File: src/rtl/rsa_modexp_core_if.sv
// Operand/status bundle between the operand memory, the exponentiator and the result latch.
// Latency: none, wires only.
// Backpressure: none; the host watches busy and only pulses go when the engine is idle.
interface rsa_modexp_core_if #(
    parameter int BITS = 64
);
    logic            go;
    logic            abort;
    logic [BITS-1:0] X;
    logic [BITS-1:0] E;
    logic [BITS-1:0] N;
    logic [BITS-1:0] R2;
    logic            busy;
    logic            done;
    logic            err;
    logic [BITS-1:0] Z;

    modport master (output go, abort, X, E, N, R2, input busy, done, err, Z);
    modport slave  (input go, abort, X, E, N, R2, output busy, done, err, Z);
endinterface

File: src/rtl/rsa_modexp_core.sv
// Montgomery modular exponentiation Z = X^E mod N, bit-serial radix-2 MontMul, left-to-right square-and-multiply.
// Latency: done at accept + 1 + (BITS+1)*(3 + BITS + popcount(E)); err at accept + 2.
// Backpressure: go ignored while busy; abort drops the run without a done/err pulse.
module rsa_modexp_core #(
    parameter int BITS = 64
) (
    input  logic              clk,
    input  logic              reset,
    rsa_modexp_core_if.slave  bus
);
    localparam int CW = $clog2(BITS + 1);
    localparam int IW = $clog2(BITS);
    localparam int TW = BITS + 2;

    localparam logic [BITS-1:0] ONE = {{(BITS-1){1'b0}}, 1'b1};

    typedef enum logic [2:0] {
        IDLE, CONV_X, CONV_ONE, SQR, MUL, FINAL, DONE
    } state_t;

    state_t          r_state, w_next;

    logic [BITS-1:0] r_e, r_n, r_r2;     // captured operands
    logic [BITS-1:0] r_xm;               // X in Montgomery form
    logic [BITS-1:0] r_a;                // running accumulator, final result after FINAL
    logic [BITS-1:0] r_ash;              // A operand of the current MontMul, consumed LSB first
    logic [TW-1:0]   r_t;                // MontMul partial sum
    logic [CW-1:0]   r_cnt;              // cycles left in the current MontMul (0 = correction)
    logic [IW-1:0]   r_idx;              // exponent bit being processed
    logic [BITS-1:0] r_z;
    logic            r_busy, r_done, r_err;

    logic            w_start, w_op_end, w_idx_dec, w_done_p, w_err_p, w_bad;
    logic [BITS-1:0] w_b, w_res;
    logic [TW-1:0]   w_sum, w_sum_q, w_t_step;

    // An even modulus (zero included) has no Montgomery inverse of 2.
    assign w_bad = ~r_n[0];

    // MontMul datapath: B operand select, one radix-2 step and the final conditional subtract.
    always_comb begin
        w_b = r_a;
        case (r_state)
            CONV_X, CONV_ONE: w_b = r_r2;
            MUL:              w_b = r_xm;
            FINAL:            w_b = ONE;
            default:          w_b = r_a;
        endcase
        w_sum    = r_t + (r_ash[0] ? {2'b00, w_b} : {TW{1'b0}});
        w_sum_q  = w_sum[0] ? (w_sum + {2'b00, r_n}) : w_sum;
        w_t_step = w_sum_q >> 1;
        w_res    = (r_t >= {2'b00, r_n}) ? BITS'(r_t - {2'b00, r_n}) : r_t[BITS-1:0];
    end

    // State register.
    always_ff @(posedge clk or posedge reset) begin
        if (reset) r_state <= IDLE;
        else       r_state <= w_next;
    end

    // Next state and per-cycle control strobes; abort overrides everything outside IDLE.
    always_comb begin
        w_next    = r_state;
        w_start   = 1'b0;
        w_op_end  = 1'b0;
        w_idx_dec = 1'b0;
        w_done_p  = 1'b0;
        w_err_p   = 1'b0;
        if (r_state != IDLE && bus.abort) begin
            w_next = IDLE;
        end else begin
            case (r_state)
                IDLE: if (bus.go) begin
                    w_start = 1'b1;
                    w_next  = CONV_X;
                end
                CONV_X: if (w_bad) begin
                    w_next = DONE;
                end else if (r_cnt == '0) begin
                    w_op_end = 1'b1;
                    w_next   = CONV_ONE;
                end
                CONV_ONE: if (r_cnt == '0) begin
                    w_op_end = 1'b1;
                    w_next   = SQR;
                end
                SQR: if (r_cnt == '0) begin
                    w_op_end = 1'b1;
                    if (r_e[r_idx]) begin
                        w_next = MUL;
                    end else begin
                        w_idx_dec = 1'b1;
                        w_next    = (r_idx == '0) ? FINAL : SQR;
                    end
                end
                MUL: if (r_cnt == '0) begin
                    w_op_end  = 1'b1;
                    w_idx_dec = 1'b1;
                    w_next    = (r_idx == '0) ? FINAL : SQR;
                end
                FINAL: if (r_cnt == '0) begin
                    w_op_end = 1'b1;
                    w_next   = DONE;
                end
                DONE: begin
                    w_done_p = ~w_bad;
                    w_err_p  = w_bad;
                    w_next   = IDLE;
                end
                default: w_next = IDLE;
            endcase
        end
    end

    // Operand capture, MontMul stepping and op-to-op hand-off of results.
    always_ff @(posedge clk or posedge reset) begin
        if (reset) begin
            r_e   <= '0;
            r_n   <= '0;
            r_r2  <= '0;
            r_xm  <= '0;
            r_a   <= '0;
            r_ash <= '0;
            r_t   <= '0;
            r_cnt <= '0;
            r_idx <= '0;
        end else if (w_start) begin
            r_e   <= bus.E;
            r_n   <= bus.N;
            r_r2  <= bus.R2;
            r_ash <= bus.X;
            r_t   <= '0;
            r_cnt <= CW'(BITS);
            r_idx <= IW'(BITS - 1);
        end else if (w_op_end) begin
            r_t   <= '0;
            r_cnt <= CW'(BITS);
            if (r_state == CONV_X) begin
                r_xm  <= w_res;
                r_ash <= ONE;
            end else begin
                r_a   <= w_res;
                r_ash <= w_res;
            end
            if (w_idx_dec)
                r_idx <= (r_idx == '0) ? IW'(BITS - 1) : r_idx - 1'b1;
        end else if (r_state inside {CONV_X, CONV_ONE, SQR, MUL, FINAL} && r_cnt != '0) begin
            r_t   <= w_t_step;
            r_ash <= r_ash >> 1;
            r_cnt <= r_cnt - 1'b1;
        end
    end

    // Status and result; busy lags the accept by one edge and falls on the closing edge.
    always_ff @(posedge clk or posedge reset) begin
        if (reset) begin
            r_busy <= 1'b0;
            r_done <= 1'b0;
            r_err  <= 1'b0;
            r_z    <= '0;
        end else begin
            r_busy <= (r_state != IDLE) && (w_next != IDLE);
            r_done <= w_done_p;
            r_err  <= w_err_p;
            if (w_done_p)     r_z <= r_a;
            else if (w_err_p) r_z <= '0;
        end
    end

    assign bus.busy = r_busy;
    assign bus.done = r_done;
    assign bus.err  = r_err;
    assign bus.Z    = r_z;
endmodule

File: src/flat_wrapper.sv
// flat-port wrapper written by rule: the top's interface ports become plain ports
module rsa_modexp_core_flat 
#(
    parameter int BITS = 64
)
  (clk, reset, bus_go, bus_abort, bus_X, bus_E, bus_N, bus_R2, bus_busy, bus_done, bus_err, bus_Z);
  rsa_modexp_core_if #(.BITS(BITS)) bus_i ();
  input  logic clk;
  input  logic reset;
  input wire logic [$bits(bus_i.go)-1:0] bus_go;
  input wire logic [$bits(bus_i.abort)-1:0] bus_abort;
  input wire logic [$bits(bus_i.X)-1:0] bus_X;
  input wire logic [$bits(bus_i.E)-1:0] bus_E;
  input wire logic [$bits(bus_i.N)-1:0] bus_N;
  input wire logic [$bits(bus_i.R2)-1:0] bus_R2;
  output wire logic [$bits(bus_i.busy)-1:0] bus_busy;
  output wire logic [$bits(bus_i.done)-1:0] bus_done;
  output wire logic [$bits(bus_i.err)-1:0] bus_err;
  output wire logic [$bits(bus_i.Z)-1:0] bus_Z;
  assign bus_i.go = bus_go;
  assign bus_i.abort = bus_abort;
  assign bus_i.X = bus_X;
  assign bus_i.E = bus_E;
  assign bus_i.N = bus_N;
  assign bus_i.R2 = bus_R2;
  assign bus_busy = bus_i.busy;
  assign bus_done = bus_i.done;
  assign bus_err = bus_i.err;
  assign bus_Z = bus_i.Z;
  rsa_modexp_core #(.BITS(BITS)) u_core (.clk(clk), .reset(reset), .bus(bus_i));
endmodule
File: config.mk
export PLATFORM = asap7
export DESIGN_NAME = rsa_modexp_core_flat
export DESIGN_NICKNAME = d
export VERILOG_FILES = /design/src/rtl/rsa_modexp_core_if.sv /design/src/rtl/rsa_modexp_core.sv /design/src/flat_wrapper.sv
export SDC_FILE = /design/constraint.sdc
export NUM_CORES = 2
export LEC_CHECK = 0
export BUFFER_PORTS_ARGS = -buffer_cell BUFx4_ASAP7_75t_R
export CAP_MARGIN = 10
export CORE_ASPECT_RATIO = 2
export CORE_UTILIZATION = 35
export CORNER = BC
export CTS_CLUSTER_SIZE = 28
export DETAILED_ROUTE_END_ITERATION = 10
export PLACE_DENSITY = 0.62
export SYNTH_ARGS = -nofsm -noshare
export SYNTH_HDL_FRONTEND = slang
export SYNTH_SLANG_ARGS = --single-unit
File: constraint.sdc
# times in ps, capacitances in fF
create_clock -name clk -period 1860 [get_ports clk]
set_input_delay 372 -clock clk [delete_from_list [all_inputs] [get_ports clk]]
set_output_delay 372 -clock clk [all_outputs]
set_load 5 [all_outputs]
Yosys cells after proc, flatten, opt, wreduce, memory -nomap -nowiden
Index checks and enable logic that the tools add are counted.
{ "op_classes": {"add_sub_neg": 5, "magnitude_cmp": 2, "n_eq_ne": 6, "muxes": 48, "bitwise_logic": 3, "reduce_logical": 19} }
{ "op_table": {"columns": ["op", "count"], "rows": [
  ["64-bit 2-to-1 mux", 8],
  ["66-bit 2-to-1 mux", 4],
  ["64-bit one-hot mux with 3 select lines", 1],
  ["66-bit by 64-bit adder with 66-bit output", 2],
  ["66-bit by 64-bit greater-or-equal comparator with 1-bit output", 1],
  ["64-bit subtractor", 1],
  ["3-bit 2-to-1 mux", 10],
  ["6-bit 2-to-1 mux", 4],
  ["7-bit 2-to-1 mux", 3],
  ["3-bit one-hot mux with 6 select lines", 1],
  ["1-bit 2-to-1 mux", 14],
  ["3-bit equality test (second input constant)", 3],
  ["3-bit nonzero test", 3],
  ["7-bit logical NOT", 1],
  ["6-bit by 7-bit < comparator with 1-bit output (second input constant)", 1],
  ["7-bit nonzero test", 1],
  ["7-bit by 1-bit subtractor with 7-bit output (second input constant)", 1],
  ["1-bit binary-select mux with 6-bit select", 1],
  ["3-bit by 2-bit equality test with 1-bit output (second input constant)", 2],
  ["6-bit logical NOT", 1],
  ["3-bit AND reduction", 2],
  ["2-bit nonzero test", 3],
  ["6-bit by 1-bit subtractor with 6-bit output (second input constant)", 1],
  ["5-bit nonzero test", 1],
  ["other kinds (8)", 13]
]} }
{ "word_totals": {"reg_bits": 533, "in_bits": 260, "output_inout_bits": 67} }

Logic depth before layout (Yosys ltp)
{ "depth": {"depth_word": 10, "depth_mapped": 28, "ltp_nobuf": 25} }

Worst setup path before layout
Ideal clock, no wire load.
{ "synth_timing": {"kind": "register to register", "startpoint": "register u_core.r_state[1]", "endpoint": "register u_core.r_t[54]", "t_arrival_ps": 625.0, "required_time_ps": 1854.1, "setup_slack_ps": 1229.0, "path_stages_with_launch": 29, "cell_sequence": "DFFASRHQNx1 > BUFx12f > AND2x2 > BUFx6f > AO221x1 > AO221x1 > BUFx3 > XNOR2x2 > BUFx2 > BUFx2 > AND2x2 > FAx1 > INVx1 > FAx1 > MAJx2 > MAJx2 > OR4x1 > AND3x1 > OA211x2 > OR3x1 > OA211x2 > OAI21x1 > AND3x1 > OR3x1 > AO21x1 > AO21x1 > AO21x1 > XNOR2x2 > AO222x2"} }
{ "synth_between": {"elab_chain_len": 10, "elab_cells_between_ends": 25, "cone_classes": "2 x add/sub; 5 x eq/ne; 10 x mux; 8 x reduce/logical"} }
{ "synth_rtl": {"columns": ["element", "line_no", "text"], "rows": [
  ["start: declaration", "rsa_modexp_core.sv:21", "state_t r_state, w_next;"],
  ["start signal: assignment", "rsa_modexp_core.sv:58", "else r_state <= w_next;"],
  ["3-bit by 2-bit equality test with 1-bit output / 3-bit by 1-bit equality test with 1-bit output (equally long branches)", "rsa_modexp_core.sv:43, rsa_modexp_core.sv:72, rsa_modexp_core.sv:147", null],
  ["2-bit OR reduction", "rsa_modexp_core.sv:43", "case (r_state)"],
  ["64-bit one-hot mux with 3 select lines", "rsa_modexp_core.sv:43", null],
  ["64-bit 2-to-1 mux", "rsa_modexp_core.sv:49", "w_sum = r_t + (r_ash[0] ? {2'b00, w_b} : {TW{1'b0}});"],
  ["66-bit by 64-bit adder with 66-bit output", "rsa_modexp_core.sv:49", null],
  ["66-bit by 64-bit adder with 66-bit output", "rsa_modexp_core.sv:50", "w_sum_q = w_sum[0] ? (w_sum + {2'b00, r_n}) : w_sum;"],
  ["66-bit 2-to-1 mux", "rsa_modexp_core.sv:50", null],
  ["66-bit 2-to-1 mux", "rsa_modexp_core.sv:147", "end else if (r_state inside {CONV_X, CONV_ONE, SQR, MUL, FINAL} && r_cnt != '0) begin"],
  ["66-bit 2-to-1 mux", "rsa_modexp_core.sv:135", "end else if (w_op_end) begin"],
  ["66-bit 2-to-1 mux", "rsa_modexp_core.sv:127", "end else if (w_start) begin"],
  ["end signal: assignment", "rsa_modexp_core.sv:148", "r_t <= w_t_step;"],
  ["end: declaration", "rsa_modexp_core.sv:27", "logic [TW-1:0] r_t;"]
]} }
Several ways; a longest one is shown, not always the timed one. The select of a mux whose other input is x is not followed.
A chain may end at the register's enable or synchronous reset.

Final worst setup path
{ "layout_timing": {"startpoint": "register u_core.r_state[2]", "endpoint": "register u_core.r_t[58]"} }
Same word-level chain as after synthesis.

==> impl_metrics.csv <==
group,metric,value,unit
outcome,status,"complete, but fails checks",
outcome,violations,"max-slew violations",
detailed_routing,viasPerCell,8.826,
cts,clk_latency,81,ps
detailed_routing,dr_wl_m3,15780,µm
sta,fin_setup_tns,0,ps
synth,yosys.cell_types.count,58,
floorplanning,die_y,68.21,µm
critical_path,cp-start-kind,"flip-flop",
synth,synth_seq_cells,532,
synth,synthTopCellsByCount,"566 x AO21x1, 532 x DFFASRHQNx1, 468 x OA21x2",
synth,synth_top_area_share,0.2629,
cts,htreeDepth,1,
sta,setup_viol,0,
layout,nets,6707,
sta,slew_headroom,-1.042,
detailed_routing,num_vias,62450,
cts,path_clk_slew,16,ps
detailed_routing,wl_m2,7409,µm
critical_path,worstSetupPathType,"reg2reg",
synth,synth_most_common_cell,"AO21x1",
cts,ctsResizeCount,0,
placed_design,place.gp.congestion,0.6993,
synth,synth_top_cells_by_area,"DFFASRHQNx1 26%, XNOR2x2 7.2%, AO21x1 6.5%, OA21x2 6.2%, NAND2x1 5.1%",
critical_path,r2r_slack,923,ps
detailed_routing,wl,28550,µm
sta,worst_slack,923.4,ps
cts,holdBufCountCts,0,
cts,cts_tree,"done",
sta,fin_crit_sh,0.5036,
critical_path,timing.rr.start,"u_core.r_state[2]",
critical_path,worstSetupEndpointType,"flip-flop",
detailed_routing,ant_nets,0,
detailed_routing,drt_pass1_iterations,4,
synth,post-synth-top-area-cell,"DFFASRHQNx1",
critical_path,required,1920,ps
synth,syn_inst,5955,
floorplanning,die-area,0.002395,mm²
min_path,hp-start,"u_core.bus.Z[0]",
placed_design,dp_slack,968.8,ps
floorplanning,rows,244,
synth,synth_warnings,1,
floorplanning,die_width,35.11,µm
grt,grt_pass1_vias,55700,
sta,tightest_slew,653.5,ps
critical_path,arrival,997,ps
sta,fmax,1.068,GHz
cts,numCtsBuffers,28,
layout,drive_above_1_share,0.3606,
layout,area_growth,7.851,%
placed_design,port_buffers,326,
detailed_routing,route.m4.wl,1986,µm
sta,hold_viol,0,
critical_path,cp-startpoint,"u_core.r_state[2]",
grt,grtUsageTotal,0.1377,
grt,overflow,0,
flow_run,maxCapViolations,0,
layout,n_antenna_cell,0,
placed_design,place_hpwl,23020,µm
min_path,holdCritPathClass,"reg2reg",
sta,min_period,936.6,ps
sta,rsz0062_at_grt,"no",
synth,synth-seq-area-share,0.2629,
synth,synth.cell_area,767.2,µm²
grt,grt_pass1_wl,38550,µm
floorplanning,core-area,0.002177,mm²
detailed_routing,wl_per_cell,4.035,µm
critical_path,cp_max_fo,49,
floorplanning,ios,327,
critical_path,crit_path_end,"u_core.r_t[58]",
critical_path,r2r_cells,22,
sta,fin_worst_skew,13.15,ps
critical_path,timing.rr.end,"u_core.r_t[58]",
synth,ys.flop_type,"DFFASRHQNx1",
cts,clock-sinks,532,
synth,ys_async_sr_fraction,1.000,
synth,avgSynthCellArea,0.1288,µm²
floorplanning,start_util,0.3524,
grt,grt_max_degree,148,
sta,finalMaxSlewViolations,205,
critical_path,critPathSlowestCell,"DFFASRHQNx1",
cts,cts_root_buffer,"BUFx16f",
critical_path,crit_chain,"BUFx3 > INVx3 > OA211x2 > AOI211x1 > AOI21x1 > OR4x1 > OR4x2 > AO21x1 > AOI211x1 > OR3x2 > AOI211x1 > OA21x2 > OR4x1 > AND4x1 > AND2x2 > OA211x2 > OA211x2 > OR3x1 > XNOR2x2 > AND2x2 > XNOR2x1 > AO22x1",
critical_path,slowest_delay,118,ps
detailed_routing,drc,0,
cts,post-cts-setup-buffers,0,
cts,clockBufferDepth,3,
detailed_routing,first_iter_violations,1353,
critical path: cells and delay by family, from the launching register on:
family / cells / cell delay, ps
buffers and inverters: 2 / 124
xor gates and xnor gates: 2 / 37
and+or+nand+nor: 8 / 226
AOI/OAI and AO/OA: 10 / 345
DFF: 1 / 118
metal layers:
| layer | vias up | global-route usage | share of wire |
|---|---|---|---|
| M7 | - | 0.004993 | 0.0044 |
| M6 | 27 | 0.00007808 | 0.00014 |
| M5 | 29 | 0.09683 | 0.11 |
| M4 | 932 | 0.02094 | 0.070 |
| M3 | 4068 | 0.3272 | 0.55 |
| M2 | 35760 | 0.2167 | 0.26 |
| M1 | 21640 | - | - |
logic make-up after synthesis:
logic type | synth area share
flops | 0.2629
xor+xnor | 0.08181
other cells | 0.00005701
compound gates | 0.3240
fa+ha+maj | 0.02039
simple gates | 0.2398
buf+inv | 0.07108
cells in the final DEF (no fill, tap or decap), types with 37 or more instances in the layout:
| cell type | n |
|---|---|
| OR3x1 | 283 |
| AO31x2 | 55 |
| AO21x1 | 566 |
| TIEHIx1 | 532 |
| OR4x1 | 114 |
| AND3x1 | 184 |
| BUFx4 | 326 |
| OA22x2 | 38 |
| MAJx2 | 113 |
| OR2x2 | 201 |
| NOR2x1 | 194 |
| NAND2x1 | 441 |
| AOI22x1 | 55 |
| AOI211x1 | 56 |
| AO221x1 | 47 |
| AO211x2 | 59 |
| AND5x1 | 37 |
| OAI21x1 | 230 |
| XNOR2x2 | 345 |
| OA31x2 | 41 |
| OA211x2 | 183 |
| AO22x1 | 48 |
| AO32x1 | 37 |
| INVx1 | 413 |
| OA21x2 | 468 |
| AND4x1 | 87 |
| NOR3x1 | 50 |
| DFFASRHQNx1 | 532 |
| AOI21x1 | 110 |
| AND2x2 | 317 |
worst min-delay path by stage:
| stage | cells past startpoint | endpoint | slack [ps] |
|---|---|---|---|
| floorplan | 1 | u_core.bus.Z[32] | 37 |
| global placement | 1 | u_core.bus.Z[15] | 38 |
| detailed placement | 1 | u_core.bus.Z[25] | 38 |
| CTS | 1 | u_core.r_ash[17] | 39 |
| global route | 1 | u_core.bus.Z[24] | 39 |
| finish | 1 | u_core.bus.Z[0] | 38 |
stage by stage:
step                hold slack (ps)    util  instance area, µm²  instances
floorplan                     36.88       -               790.4       6486
global placement              37.99  0.3720               809.9       7022
detailed placement            38.05  0.3720               809.9       7022
CTS                           38.60  0.3797               826.8       7074
global route                  39.09  0.3800               827.4       7076
finish                        38.30  0.3800               827.4       7076
registers in the layout (all words and copies together) (netlist names), 6 cells and up:
name and count:
u_core.r_n 64, u_core.r_a 64, u_core.r_r2 64, u_core.r_cnt 7
u_core.r_t 65, u_core.r_xm 64, u_core.r_idx 6, u_core.r_ash 64
u_core.bus.Z 64, u_core.r_e 64
area by class of cell:
class                      instances  area, µm²
fill                           10670       1350
multi-input combinational       4563      511.3
sequential                       532      201.7
timing repair buffer             368      38.00
tie                              532      23.27
inverter                         418      18.44
tap                              611      17.82
clock buffer                      36      13.05
clock inverter                    16      3.878
Power is left out: the tool's default activity adds up to more than one toggle a clock period on the data nets, which glitch-free logic cannot reach.
